`src/rtl/lightsaber_length_pkg.sv`:
```
// Shared encodings for the lightsaber length controller.
// Command opcodes, channel FSM states and the frac limit.
package lightsaber_length_pkg;

  typedef enum logic [1:0] {
    OP_SET     = 2'b00,
    OP_EXTEND  = 2'b01,
    OP_RETRACT = 2'b10,
    OP_SNAP    = 2'b11
  } op_e;

  typedef enum logic [1:0] {
    ST_IDLE       = 2'b00,
    ST_EXTENDING  = 2'b01,
    ST_RETRACTING = 2'b10
  } state_e;

  localparam int FRAC_LIMIT = 100;

endpackage

```
`src/rtl/lightsaber_length_chan.sv`:
```
// One lightsaber channel: length/target registers and ramp FSM.
// Lengths are {int, frac} pairs, frac counting hundredths 0..99.
module lightsaber_length_chan
  import lightsaber_length_pkg::*;
#(
  parameter int INT_W  = 2,
  parameter int FRAC_W = 7,
  parameter int STEP   = 5
) (
  input  logic              clk,
  input  logic              rst_n,
  input  logic              tick,
  input  logic              load,
  input  logic              snap,
  input  logic [INT_W-1:0]  val_int,
  input  logic [FRAC_W-1:0] val_frac,
  output logic [INT_W-1:0]  len_int,
  output logic [FRAC_W-1:0] len_frac,
  output logic              busy,
  output logic              done
);

  localparam int IW = INT_W + 1;
  localparam int FW = FRAC_W + 1;
  localparam logic [FW-1:0] STEP_F = FW'(STEP);
  localparam logic [FW-1:0] LIM_F  = FW'(FRAC_LIMIT);

  logic [INT_W-1:0]  len_int_q, len_int_d;
  logic [FRAC_W-1:0] len_frac_q, len_frac_d;
  logic [INT_W-1:0]  tgt_int_q, tgt_int_d;
  logic [FRAC_W-1:0] tgt_frac_q, tgt_frac_d;
  state_e            state_q, state_d;
  logic              busy_q, busy_d;
  logic              done_q, done_d;

  logic [IW-1:0] li, ti, ext_i, ret_i;
  logic [FW-1:0] lf, tf, sum_f, ext_f, ret_f;
  logic          borrow, under, ext_hit, ret_hit;
  logic          lt, gt;

  // Candidate up/down steps and whether each overshoots target
  always_comb begin
    li     = {1'b0, len_int_q};
    ti     = {1'b0, tgt_int_q};
    lf     = {1'b0, len_frac_q};
    tf     = {1'b0, tgt_frac_q};
    sum_f  = lf + STEP_F;
    ext_f  = sum_f;
    ext_i  = li;
    if (sum_f >= LIM_F) begin
      ext_f = sum_f - LIM_F;
      ext_i = li + IW'(1);
    end
    borrow = lf < STEP_F;
    under  = borrow && (len_int_q == '0);
    ret_f  = lf - STEP_F;
    ret_i  = li;
    if (borrow) begin
      ret_f = lf + LIM_F - STEP_F;
      ret_i = li - IW'(1);
    end
    ext_hit = (ext_i > ti) ||
              ((ext_i == ti) && (ext_f >= tf));
    ret_hit = under || (ret_i < ti) ||
              ((ret_i == ti) && (ret_f <= tf));
  end

  // Next length/target; commands take priority over ticks
  always_comb begin
    len_int_d  = len_int_q;
    len_frac_d = len_frac_q;
    tgt_int_d  = tgt_int_q;
    tgt_frac_d = tgt_frac_q;
    done_d     = 1'b0;
    if (load) begin
      tgt_int_d  = val_int;
      tgt_frac_d = val_frac;
      if (snap) begin
        len_int_d  = val_int;
        len_frac_d = val_frac;
      end
    end else if (tick && state_q == ST_EXTENDING) begin
      len_int_d  = ext_hit ? tgt_int_q : ext_i[INT_W-1:0];
      len_frac_d = ext_hit ? tgt_frac_q : ext_f[FRAC_W-1:0];
      done_d     = ext_hit;
    end else if (tick && state_q == ST_RETRACTING) begin
      len_int_d  = ret_hit ? tgt_int_q : ret_i[INT_W-1:0];
      len_frac_d = ret_hit ? tgt_frac_q : ret_f[FRAC_W-1:0];
      done_d     = ret_hit;
    end
    lt = (len_int_d < tgt_int_d) ||
         ((len_int_d == tgt_int_d) && (len_frac_d < tgt_frac_d));
    gt = (len_int_d > tgt_int_d) ||
         ((len_int_d == tgt_int_d) && (len_frac_d > tgt_frac_d));
    state_d = lt ? ST_EXTENDING :
              gt ? ST_RETRACTING : ST_IDLE;
    busy_d  = (state_d != ST_IDLE);
  end

  // Channel state registers
  always_ff @(posedge clk or negedge rst_n) begin
    if (!rst_n) begin
      len_int_q  <= '0;
      len_frac_q <= '0;
      tgt_int_q  <= '0;
      tgt_frac_q <= '0;
      state_q    <= ST_IDLE;
      busy_q     <= 1'b0;
      done_q     <= 1'b0;
    end else begin
      len_int_q  <= len_int_d;
      len_frac_q <= len_frac_d;
      tgt_int_q  <= tgt_int_d;
      tgt_frac_q <= tgt_frac_d;
      state_q    <= state_d;
      busy_q     <= busy_d;
      done_q     <= done_d;
    end
  end

  assign len_int  = len_int_q;
  assign len_frac = len_frac_q;
  assign busy     = busy_q;
  assign done     = done_q;

endmodule

```
`src/rtl/lightsaber_length_ctrl.sv`:
```
// Multi-channel lightsaber length controller top.
// Decodes and range-checks commands, fans out to channels.
module lightsaber_length_ctrl
  import lightsaber_length_pkg::*;
#(
  parameter int N_CH     = 2,
  parameter int INT_W    = 2,
  parameter int FRAC_W   = 7,
  parameter int STEP     = 5,
  parameter int MAX_INT  = 3,
  parameter int MAX_FRAC = 0,
  localparam int CH_W = (N_CH > 1) ? $clog2(N_CH) : 1
) (
  input  logic                     clk,
  input  logic                     rst_n,
  input  logic                     tick,
  input  logic                     cmd_valid,
  output logic                     cmd_ready,
  input  logic [CH_W-1:0]          cmd_ch,
  input  logic [1:0]               cmd_op,
  input  logic [INT_W-1:0]         cmd_int,
  input  logic [FRAC_W-1:0]        cmd_frac,
  output logic                     cmd_err,
  output logic [N_CH*INT_W-1:0]    len_int,
  output logic [N_CH*FRAC_W-1:0]   len_frac,
  output logic [N_CH-1:0]          busy,
  output logic [N_CH-1:0]          done
);

  localparam logic [INT_W-1:0]  MAX_I = INT_W'(MAX_INT);
  localparam logic [FRAC_W-1:0] MAX_F = FRAC_W'(MAX_FRAC);
  localparam logic [FRAC_W-1:0] TOP_F = FRAC_W'(FRAC_LIMIT - 1);

  op_e               op;
  logic              accept, chk, bad, snap;
  logic [INT_W-1:0]  val_int;
  logic [FRAC_W-1:0] val_frac;
  logic              cmd_err_q, cmd_err_d;
  logic [N_CH-1:0]   load;

  assign cmd_ready = rst_n;
  assign op        = op_e'(cmd_op);

  // Decode opcode into a target value and range-check operands
  always_comb begin
    accept   = cmd_valid && cmd_ready;
    val_int  = '0;
    val_frac = '0;
    chk      = 1'b0;
    snap     = 1'b0;
    unique case (1'b1)
      op == OP_SET: begin
        val_int  = cmd_int;
        val_frac = cmd_frac;
        chk      = 1'b1;
      end
      op == OP_EXTEND: begin
        val_int  = MAX_I;
        val_frac = MAX_F;
      end
      op == OP_RETRACT: begin
        val_int  = '0;
        val_frac = '0;
      end
      op == OP_SNAP: begin
        val_int  = cmd_int;
        val_frac = cmd_frac;
        chk      = 1'b1;
        snap     = 1'b1;
      end
    endcase
    bad = chk && ((cmd_frac > TOP_F) ||
                  (cmd_int > MAX_I) ||
                  ((cmd_int == MAX_I) && (cmd_frac > MAX_F)));
    cmd_err_d = accept && bad;
  end

  // Rejection pulse lands one cycle after acceptance
  always_ff @(posedge clk or negedge rst_n) begin
    if (!rst_n) cmd_err_q <= 1'b0;
    else        cmd_err_q <= cmd_err_d;
  end

  assign cmd_err = cmd_err_q;

  for (genvar c = 0; c < N_CH; c++) begin : g_ch
    assign load[c] = accept && !bad && (cmd_ch == CH_W'(c));

    lightsaber_length_chan #(
      .INT_W  (INT_W),
      .FRAC_W (FRAC_W),
      .STEP   (STEP)
    ) u_chan (
      .clk      (clk),
      .rst_n    (rst_n),
      .tick     (tick),
      .load     (load[c]),
      .snap     (snap),
      .val_int  (val_int),
      .val_frac (val_frac),
      .len_int  (len_int[c*INT_W +: INT_W]),
      .len_frac (len_frac[c*FRAC_W +: FRAC_W]),
      .busy     (busy[c]),
      .done     (done[c])
    );
  end

endmodule

```
`config.mk`:
```
export PLATFORM = asap7
export DESIGN_NAME = lightsaber_length_ctrl
export DESIGN_NICKNAME = d
export VERILOG_FILES = /design/src/rtl/lightsaber_length_pkg.sv /design/src/rtl/lightsaber_length_chan.sv /design/src/rtl/lightsaber_length_ctrl.sv
export SDC_FILE = /design/constraint.sdc
export NUM_CORES = 1
export LEC_CHECK = 0
export BUFFER_PORTS_ARGS = -buffer_cell BUFx4_ASAP7_75t_R
export CAP_MARGIN = 5
export CORE_UTILIZATION = 45
export CORNER = TC
export CTS_BUF_LIST = BUFx4_ASAP7_75t_R
export CTS_CLUSTER_DIAMETER = 20
export DETAILED_ROUTE_END_ITERATION = 6
export GPL_ROUTABILITY_DRIVEN = 0
export HOLD_SLACK_MARGIN = 10.0
export PLACE_DENSITY = 0.68
export SLEW_MARGIN = 15
export SYNTH_ARGS = -nofsm -noshare
export SYNTH_HDL_FRONTEND = slang
export SYNTH_SLANG_ARGS = --single-unit
```
`constraint.sdc`:
```
# times in ps, capacitances in fF
create_clock -name clk -period 1557 [get_ports clk]
set_clock_uncertainty 15 [all_clocks]
set_input_delay 155.7 -clock clk [delete_from_list [all_inputs] [get_ports clk]]
set_output_delay 155.7 -clock clk [all_outputs]
set_load 0.5 [all_outputs]
```
==> flow_summary_export.csv, run 1 <==
group,metric,value,unit
sta,drv_slew,0,
setup_path,critPathLaunchType,"flip-flop",
detailed_routing,drt-total-wl,2182,um
synthesis,yosys.area_share.simple,0.2699,
detailed_routing,drt_iter0_drc,217,
global_route,track_usage,0.1001,
sta,hold_violations,0,
setup_path,slowest_delay,116,ps
sta,max_slew_margin,0.4495,
detailed_routing,via_per_inst,8.392,
setup_path,crit_required,1585,ps
detailed_routing,drt_drc_violations_left,0,
cts,tritoncts,"built",
die,num_rows,51,
synthesis,yosys_register_bits,45,
sta,period_share,0.4791,
run,drv_cap,0,
finish,area.growth.synth_to_final,5.090,%
synthesis,seq_area_frac_synth,0.1934,
global_route,grt_max_degree,46,
cts,clock-root-buffer,"BUFx4",
hold_path,hp-class,"flip-flop to flip-flop",
global_route,grt_pass1_wl,3362,um
die,die-width,16.00,um
cts,cts_made_buffers,5,
setup_path,cp_num_buf_inv,1,
sta,hold_ws,75.10,ps
synthesis,synth_area,88.22,um^2
finish,stdcell_count,878,
synthesis,async_flop_share,1.000,
setup_path,arrival,774,ps
synthesis,synth_comb_area_leader,"compound AO/OA/AOI/OAI gates",
setup_path,crit_chain,"OAI21x1, NAND2x1, INVx1, FAx1, NOR2x1, OA21x2, XNOR2x2, AO32x1, AO21x1, AO21x1, AND2x2, AO221x1, AO22x1, NOR3x1, AND3x1, AO221x1, OA211x2",
finish,layout-drive-gt1-share,0.3131,
finish,diodes,0,
sta,max_clock_freq,1340,MHz
finish,final_cell_mix,"AO21x1 (79), INVx1 (75), AND2x2 (48)",
placed_design,dp_hpwl,1715,um
synthesis,synthDistinctLibCells,52,
die,start_util,0.4599,
synthesis,synthAdderAreaFrac,0.02049,
setup_path,critPathTopFamily,"compound AO/OA/AOI/OAI gates",
sta,setup_violations,0,
global_route,grt_pass1_vias,6364,
power_and_ir_drop,p_total,488.8,uW
synthesis,synth.avg_cell_area,0.1181,um^2
setup_path,crit_fanout,14,
finish,fin_util,0.4833,
setup_path,worstSetupEndpointType,"flip-flop",
detailed_routing,first_pass_iters,4,
synthesis,synth_compound_area_frac,0.3639,
placed_design,dp.cells,870,
synthesis,netlist_instances,747,
finish,final.fill_count,1019,
cts,path_clk_slew,25,ps
sta,setup_tns,0,ps
cts,clock_sinks,45,
die,coreArea,191.8,um^2
synthesis,synth_warnings,1,
detailed_routing,vias,7368,
cts,cts_max_path_buffers,2,
sta,grt_setup_unrepaired,"false",
die,dieArea,256.0,um^2
die,boundaryPins,40,
cts,htree_levels,2,
sta,worst_slew_pin_slew,176.2,ps
power_and_ir_drop,leakage,0.06459,uW
cts,ctsResizeCount,0,
detailed_routing,post_drt_wl_per_cell,2.485,um
run_status,outcome,"finished clean",
global_route,grt_overflow,0,
die,die_y,16.00,um
finish,finalNetCount,792,
synthesis,synth_xor_area_frac,0.05470,
cts,clock_latency,59,ps
setup_path,crit_path_top_delay_cell,"DFFASRHQNx1",
synthesis,ys.flop_type,"DFFASRHQNx1",
finish,layout_commonest_cell,"AO21x1",
placed_design,io_buffers,39,
sta,min_period,746.0,ps
setup_path,critPathKind,"flip-flop to flip-flop",
power_and_ir_drop,peakVddDrop,977.0,uV
power_and_ir_drop,power_density,5272,nW/um^2
cts,cts_setup_buffers,0,
cts,hold_buffers,0,
detailed_routing,ant_nets,0,
[path summary, 6_finish.rpt]
path | depth (start not counted) | from | slack, ps | to
min reg2reg | 2 | g_ch[1].u_chan.tgt_int_q[1] | 75 | g_ch[1].u_chan.tgt_int_q[1]
min in group asynchronous | 2 | rst_n | 128 | g_ch[1].u_chan.done
max in group asynchronous | 2 | rst_n | 1359 | g_ch[1].u_chan.tgt_frac_q[0]
min | 2 | g_ch[1].u_chan.tgt_int_q[1] | 75 | g_ch[1].u_chan.tgt_int_q[1]
max | 17 | g_ch[0].u_chan.len_frac[2] | 811 | g_ch[0].u_chan.state_q[1]
max reg2reg | 17 | g_ch[0].u_chan.len_frac[2] | 811 | g_ch[0].u_chan.state_q[1]
[synth_stat cells (all sizes together) (12+ instances only)]
library cell | number | area (um^2)
OR2 | 15 | 1.312
OA21 | 35 | 3.572
NOR2 | 38 | 3.383
OA211 | 18 | 2.100
NAND2 | 46 | 4.082
BUF | 64 | 5.293
MAJ | 12 | 1.604
AOI21 | 18 | 2.100
AND3 | 39 | 3.412
AO21 | 79 | 6.911
OAI21 | 18 | 2.100
AND4 | 12 | 1.254
AO221 | 20 | 2.931
INV | 75 | 3.281
AND2 | 48 | 4.199
AOI211 | 13 | 2.274
DFFASRHQN | 45 | 17.06
OR3 | 36 | 3.149
XNOR2 | 26 | 4.184
[worst min-delay path, cell delays in order (launching register included)]
cell and delay, ps:
DFFASRHQNx1 73, NAND2x1 13, OA21x2 20
[cells by family (layout without fill, tap and decap cells)]
kind of cell               Yosys count  count (layout)
DFF                                 45              45
xor gates and xnor gates            30              30
other                                1              45
adders and majority gates           13              13
buffers and inverters              139             124
AOI/OAI and AO/OA                  262             262
and+or+nand+nor                    257             257
[report_power, final]
group / switching [uW] / internal, uW / total [uW]
clock: 11.0 / 7.29 / 18.3
sequential: 38.5 / 50.7 / 89.2
combinational: 197 / 184 / 381
[state kept, by name, summed over array words and instances, names as in the netlist]
name,cells
cmd_err,1
g_ch.u_chan.busy,2
g_ch.u_chan.done,2
g_ch.u_chan.len_frac,14
g_ch.u_chan.len_int,4
g_ch.u_chan.state_q,4
g_ch.u_chan.tgt_frac_q,14
g_ch.u_chan.tgt_int_q,4
[routing by layer]
layer  wire (um)  track usage  vias to the layer above
M1             -            -                     2678
M2           834       0.2589                     4091
M3          1003       0.1816                      562
M4           310      0.03236                       37
M5            33      0.01570                        0
M6             0            0                        0
M7             0            0                        -
[layout make-up]
class | count | area, um^2 | share of cell area
clock buffer | 6 | 0.6124 | 0.006605
clock inverter | 2 | 0.1166 | 0.001258
inverter | 75 | 3.281 | 0.03538
multi-input combinational | 562 | 62.55 | 0.6746
sequential | 45 | 17.06 | 0.1840
tap | 102 | 2.974 | 0.03208
tie | 45 | 1.968 | 0.02123
timing repair buffer | 41 | 4.155 | 0.04482
[stage by stage]
step,setup slack [ps],area [um^2]
detailed placement,825.7,91.99
finish,811.0,92.71
global route,786.4,92.71
CTS,821.1,92.71
global placement,844.1,91.99
floorplan,888.6,90.15
Note: power is estimated with default switching activity, not from simulation.
==> inputs of run 2 (changes only) <==
Clock period 1557 ps to 781 ps, I/O delays scaled along.
==> run 2 against run 1 <==
  * Routed wire length down 0.18%
  * Worst setup slack worse by 740 ps
  * Power up 99%
  * Largest power group unchanged
  * Register-to-register slack worse by 740 ps
  * Global-route usage down 0.13 points
  * Die area unchanged
  * First-iteration DRC count up 1.8%
  * Sequential cell count unchanged
  * Sequential power up 87%
  * Critical endpoint unchanged
==> flow_summary_export.csv, run 2 (same netlist as run 1, synthesis figures left out) <==
group,metric,value,unit
run_status,outcome,"finished clean",
global_route,track_usage,0.09880,
placed_design,dp_hpwl,1702,um
cts,clock_sinks,45,
global_route,grt_overflow,0,
power_and_ir_drop,power_density,10470,nW/um^2
power_and_ir_drop,peakVddDrop,2157,uV
sta,max_slew_margin,0.4251,
run,drv_cap,0,
setup_path,critPathLaunchType,"flip-flop",
setup_path,r2r_setup_slack,66,ps
cts,path_clk_slew,26,ps
detailed_routing,vias,7373,
die,coreArea,191.8,um^2
finish,ff_latch_area,17.06,um^2
detailed_routing,drt-total-wl,2178,um
sta,setup_tns,0,ps
die,boundaryPins,40,
cts,cts_max_path_buffers,2,
cts,cts_setup_buffers,0,
finish,finalNetCount,796,
sta,min_period,714.8,ps
die,die-width,16.00,um
setup_path,crit_required,808,ps
setup_path,critPathKind,"flip-flop to flip-flop",
sta,drv_slew,0,
global_route,grt_pass1_wl,3340,um
die,die_y,16.00,um
placed_design,io_buffers,39,
cts,clock-root-buffer,"BUFx4",
cts,tritoncts,"built",
die,start_util,0.4599,
detailed_routing,first_pass_iters,4,
finish,area.growth.synth_to_final,5.387,%
hold_path,hp-class,"primary input to flip-flop",
finish,final.fill_count,1018,
detailed_routing,post_drt_wl_per_cell,2.472,um
setup_path,timing.rr.end,"g_ch[0].u_chan.state_q[1]",
sta,hold_violations,0,
hold_path,min_to,"cmd_err",
cts,ctsResizeCount,0,
sta,worst_slew_pin_slew,184.0,ps
finish,final_cell_mix,"AO21x1 (79), INVx1 (75), AND2x2 (48)",
power_and_ir_drop,leakage,0.06492,uW
cts,cts_made_buffers,5,
hold_path,whs_path_depth,2,
detailed_routing,via_per_inst,8.369,
finish,fin_util,0.4846,
finish,multi_input_area,62.55,um^2
cts,hold_buffers,0,
cts,clock_latency,58,ps
die,dieArea,256.0,um^2
hold_path,hp-start,"cmd_valid",
detailed_routing,drt_drc_violations_left,0,
power_and_ir_drop,p_total,973.1,uW
detailed_routing,ant_nets,0,
sta,setup_violations,0,
setup_path,rr_worst_depth,17,
cts,htree_levels,2,
die,num_rows,51,
finish,layout-drive-gt1-share,0.3158,
sta,max_clock_freq,1399,MHz
sta,period_share,0.9152,
global_route,grt_max_degree,47,
sta,grt_setup_unrepaired,"false",
global_route,grt_pass1_vias,6320,
setup_path,crit_fanout,12,
finish,diodes,0,
setup_path,r2r-start,"g_ch[0].u_chan.len_frac[0]",
setup_path,worstSetupEndpointType,"flip-flop",
setup_path,arrival,742,ps
finish,layout_commonest_cell,"AO21x1",
detailed_routing,drt_iter0_drc,221,
[run 2: where the power goes]
part	switching, uW	internal (uW)
clock	22.1	12.5
combinational	401	370
sequential	66.0	101
[run 2: cell type report]
class,count,area share
clock buffers,5,0.005488
clock inverters,2,0.001411
inverters,75,0.03528
multi-input cells,562,0.6727
flip-flops and latches,45,0.1835
well taps,102,0.03199
tie cells,45,0.02117
repair buffers,45,0.04846
[run 2: worst max path at each step]
stage / slack, ps / depth (start not counted) / startpoint / endpoint
global placement: 90 / 17 / g_ch[0].u_chan.len_frac[0] / g_ch[0].u_chan.state_q[1]
detailed placement: 78 / 17 / g_ch[0].u_chan.len_frac[0] / g_ch[0].u_chan.state_q[1]
global route: 43 / 17 / g_ch[0].u_chan.len_frac[0] / g_ch[0].u_chan.state_q[1]
CTS: 73 / 17 / g_ch[0].u_chan.len_frac[0] / g_ch[0].u_chan.state_q[1]
finish: 66 / 17 / g_ch[0].u_chan.len_frac[0] / g_ch[0].u_chan.state_q[1]
floorplan: 113 / 18 / g_ch[0].u_chan.len_frac[2] / g_ch[0].u_chan.state_q[1]
[run 2: critical path: stages (launching register included)]
cell	delay [ps]
DFFASRHQNx1	100
OAI21x1	38
NAND2x1	16
AO21x1	28
FAx1	58
NOR2x1	55
OA21x2	38
XNOR2x2	30
AO32x1	34
AO21x1	29
AO21x1	39
AND2x2	34
AO221x1	41
AO22x1	35
NOR3x1	16
AND3x1	30
AO221x1	32
OA211x2	29
[run 2: per-stage QoR]
stage | instances | setup WS, ps | hold slack, ps | cell area (um^2)
after floorplan | 791 | 112.6 | 41.94 | 90.15
after global placement | 874 | 90.19 | 74.17 | 92.34
after detailed placement | 874 | 78.14 | 74.55 | 92.34
after CTS | 881 | 72.78 | 25.40 | 92.98
after global routing | 881 | 43.21 | 24.16 | 92.98
final | 881 | 66.22 | 26.34 | 92.98
[run 2: routing by layer]
layer | up-vias | part of all wire | wire length [um] | global-route usage
M1 | 2686 | - | - | -
M2 | 4065 | 0.39 | 850 | 0.2484
M3 | 585 | 0.46 | 997 | 0.1859
M4 | 37 | 0.13 | 289 | 0.03145
M5 | 0 | 0.018 | 39 | 0.01523
M6 | 0 | 0 | 0 | 0
M7 | - | 0 | 0 | 0
==> inputs of run 3 (changes only) <==
Clock period 781 ps to 750 ps, I/O delays scaled along.
==> run 3 against run 2 <==
  * Sequential cell count is the same
  * Utilization rose by 0.24 points
  * Via count up 0.39%
  * Routed wire length is 1.6% higher
  * Register-to-register slack got worse by 17 ps
  * Maximum frequency up 2.0%
  * Sequential share of layout area fell by 0.089 points
  * Clock power increased by 5%
  * First-iteration DRC count fell by 1.8%
  * Power increased by 4.9%
  * Combinational power increased by 6.0%
  * Count of clock-buffer cells in the layout unchanged
==> flow_summary_export.csv, run 3 (same netlist as run 1, synthesis figures left out) <==
group,metric,value,unit
run_status,outcome,"finished clean",
global_route,grt_overflow,0,
cts,clock_latency,58,ps
sta,period_share,0.9343,
cts,ctsResizeCount,0,
die,coreArea,191.8,um^2
setup_path,arrival,727,ps
detailed_routing,drt-total-wl,2213,um
power_and_ir_drop,leakage,0.06553,uW
hold_path,hp-class,"primary input to flip-flop",
sta,fin_ws,49.29,ps
run,drv_cap,0,
finish,layout-drive-gt1-share,0.3202,
setup_path,crit_required,777,ps
detailed_routing,via_per_inst,8.354,
sta,drv_slew,0,
die,boundaryPins,40,
cts,tritoncts,"built",
placed_design,dp_hpwl,1755,um
die,start_util,0.4599,
sta,max_slew_margin,0.4131,
sta,hold_violations,0,
sta,grt_setup_unrepaired,"false",
cts,clock_sinks,45,
placed_design,io_buffers,39,
finish,stdcell_count,886,
setup_path,worstSetupEndpointType,"flip-flop",
finish,layout_commonest_cell,"AO21x1",
finish,area.growth.synth_to_final,5.899,%
detailed_routing,drt_iter0_drc,217,
finish,finalNetCount,801,
cts,hold_buffers,0,
power_and_ir_drop,peakVddDrop,2563,uV
detailed_routing,post_drt_wl_per_cell,2.498,um
detailed_routing,vias,7402,
finish,diodes,0,
global_route,grt_max_degree,47,
detailed_routing,ant_nets,0,
setup_path,critPathLaunchType,"flip-flop",
setup_path,critPathKind,"flip-flop to flip-flop",
sta,min_period,700.7,ps
placed_design,pre_cts_slack,64.44,ps
power_and_ir_drop,power_density,10920,nW/um^2
global_route,track_usage,0.1013,
sta,setup_violations,0,
sta,worst_slew_pin_slew,187.8,ps
cts,cts_max_path_buffers,2,
detailed_routing,first_pass_iters,5,
setup_path,crit_fanout,7,
die,die_y,16.00,um
die,die-width,16.00,um
sta,setup_tns,0,ps
sta,max_clock_freq,1427,MHz
placed_design,dp.cells,879,
cts,path_clk_slew,26,ps
cts,htree_levels,2,
detailed_routing,drt_drc_violations_left,0,
global_route,grt_pass1_vias,6595,
global_route,grt_pass1_wl,3438,um
die,num_rows,51,
cts,clock-root-buffer,"BUFx4",
die,dieArea,256.0,um^2
cts,cts_setup_buffers,0,
cts,cts_made_buffers,5,
finish,final_cell_mix,"AO21x1 (79), INVx1 (75), AND2x2 (48)",
[run 3: per-layer routing]
metal	routed length, um	GRT usage
M6	0	0
M7	0	0
M4	292	0.02540
M2	856	0.2612
M3	1038	0.1934
M5	27	0.01193
[run 3: where the power goes]
part           total, uW  switching (uW)  internal, uW
sequential           166            60.6           105
combinational        818             430           389
clock               36.4            23.2          13.2
total               1020             513           507
[run 3: cell type report]
cell class	count	area, um^2
Clock buffer	5	0.5103
Timing Repair Buffer	50	4.943
Tie cell	45	1.968
Inverter	75	3.281
Clock inverter	2	0.1458
Sequential cell	45	17.06
Multi-Input combinational cell	562	62.55
Fill cell	1061	98.42
Tap cell	102	2.974
[run 3: path summary, 6_finish.rpt]
path,startpoint,end,slack (ps),cells past startpoint
setup / recovery,g_ch[0].u_chan.len_frac[0],g_ch[0].u_chan.state_q[1],49,17
hold / removal,cmd_valid,cmd_err,23,2
setup reg to reg,g_ch[0].u_chan.len_frac[0],g_ch[0].u_chan.state_q[1],49,17
hold reg to reg,g_ch[1].u_chan.tgt_int_q[1],g_ch[1].u_chan.tgt_int_q[1],74,2
max in group asynchronous,rst_n,g_ch[1].u_chan.tgt_frac_q[3],631,2
min in group asynchronous,rst_n,g_ch[1].u_chan.busy,45,2
[run 3: critical path: stages (launching register included)]
cell,delay [ps]
DFFASRHQNx1,83
OAI21x1,31
NAND2x1,16
AO21x1,28
FAx1,59
NOR2x1,57
OA21x2,38
XNOR2x2,30
AO32x1,35
AO21x1,30
AO21x1,40
NAND2x1,32
AND4x1,34
AO221x1,33
OA22x2,31
AND3x1,28
AO221x1,32
OA211x2,29
[run 3: stage by stage]
stage | hold slack, ps | util | power, uW | area [um^2]
finish | 23.20 | 0.4870 | 1021 | 93.43
global route | 20.94 | 0.4870 | 1059 | 93.43
CTS | 23.18 | 0.4870 | 1012 | 93.43
detailed placement | 75.27 | 0.4836 | 974.6 | 92.77
global placement | 74.11 | 0.4836 | 962.8 | 92.77
floorplan | 38.84 | - | 886.5 | 90.15
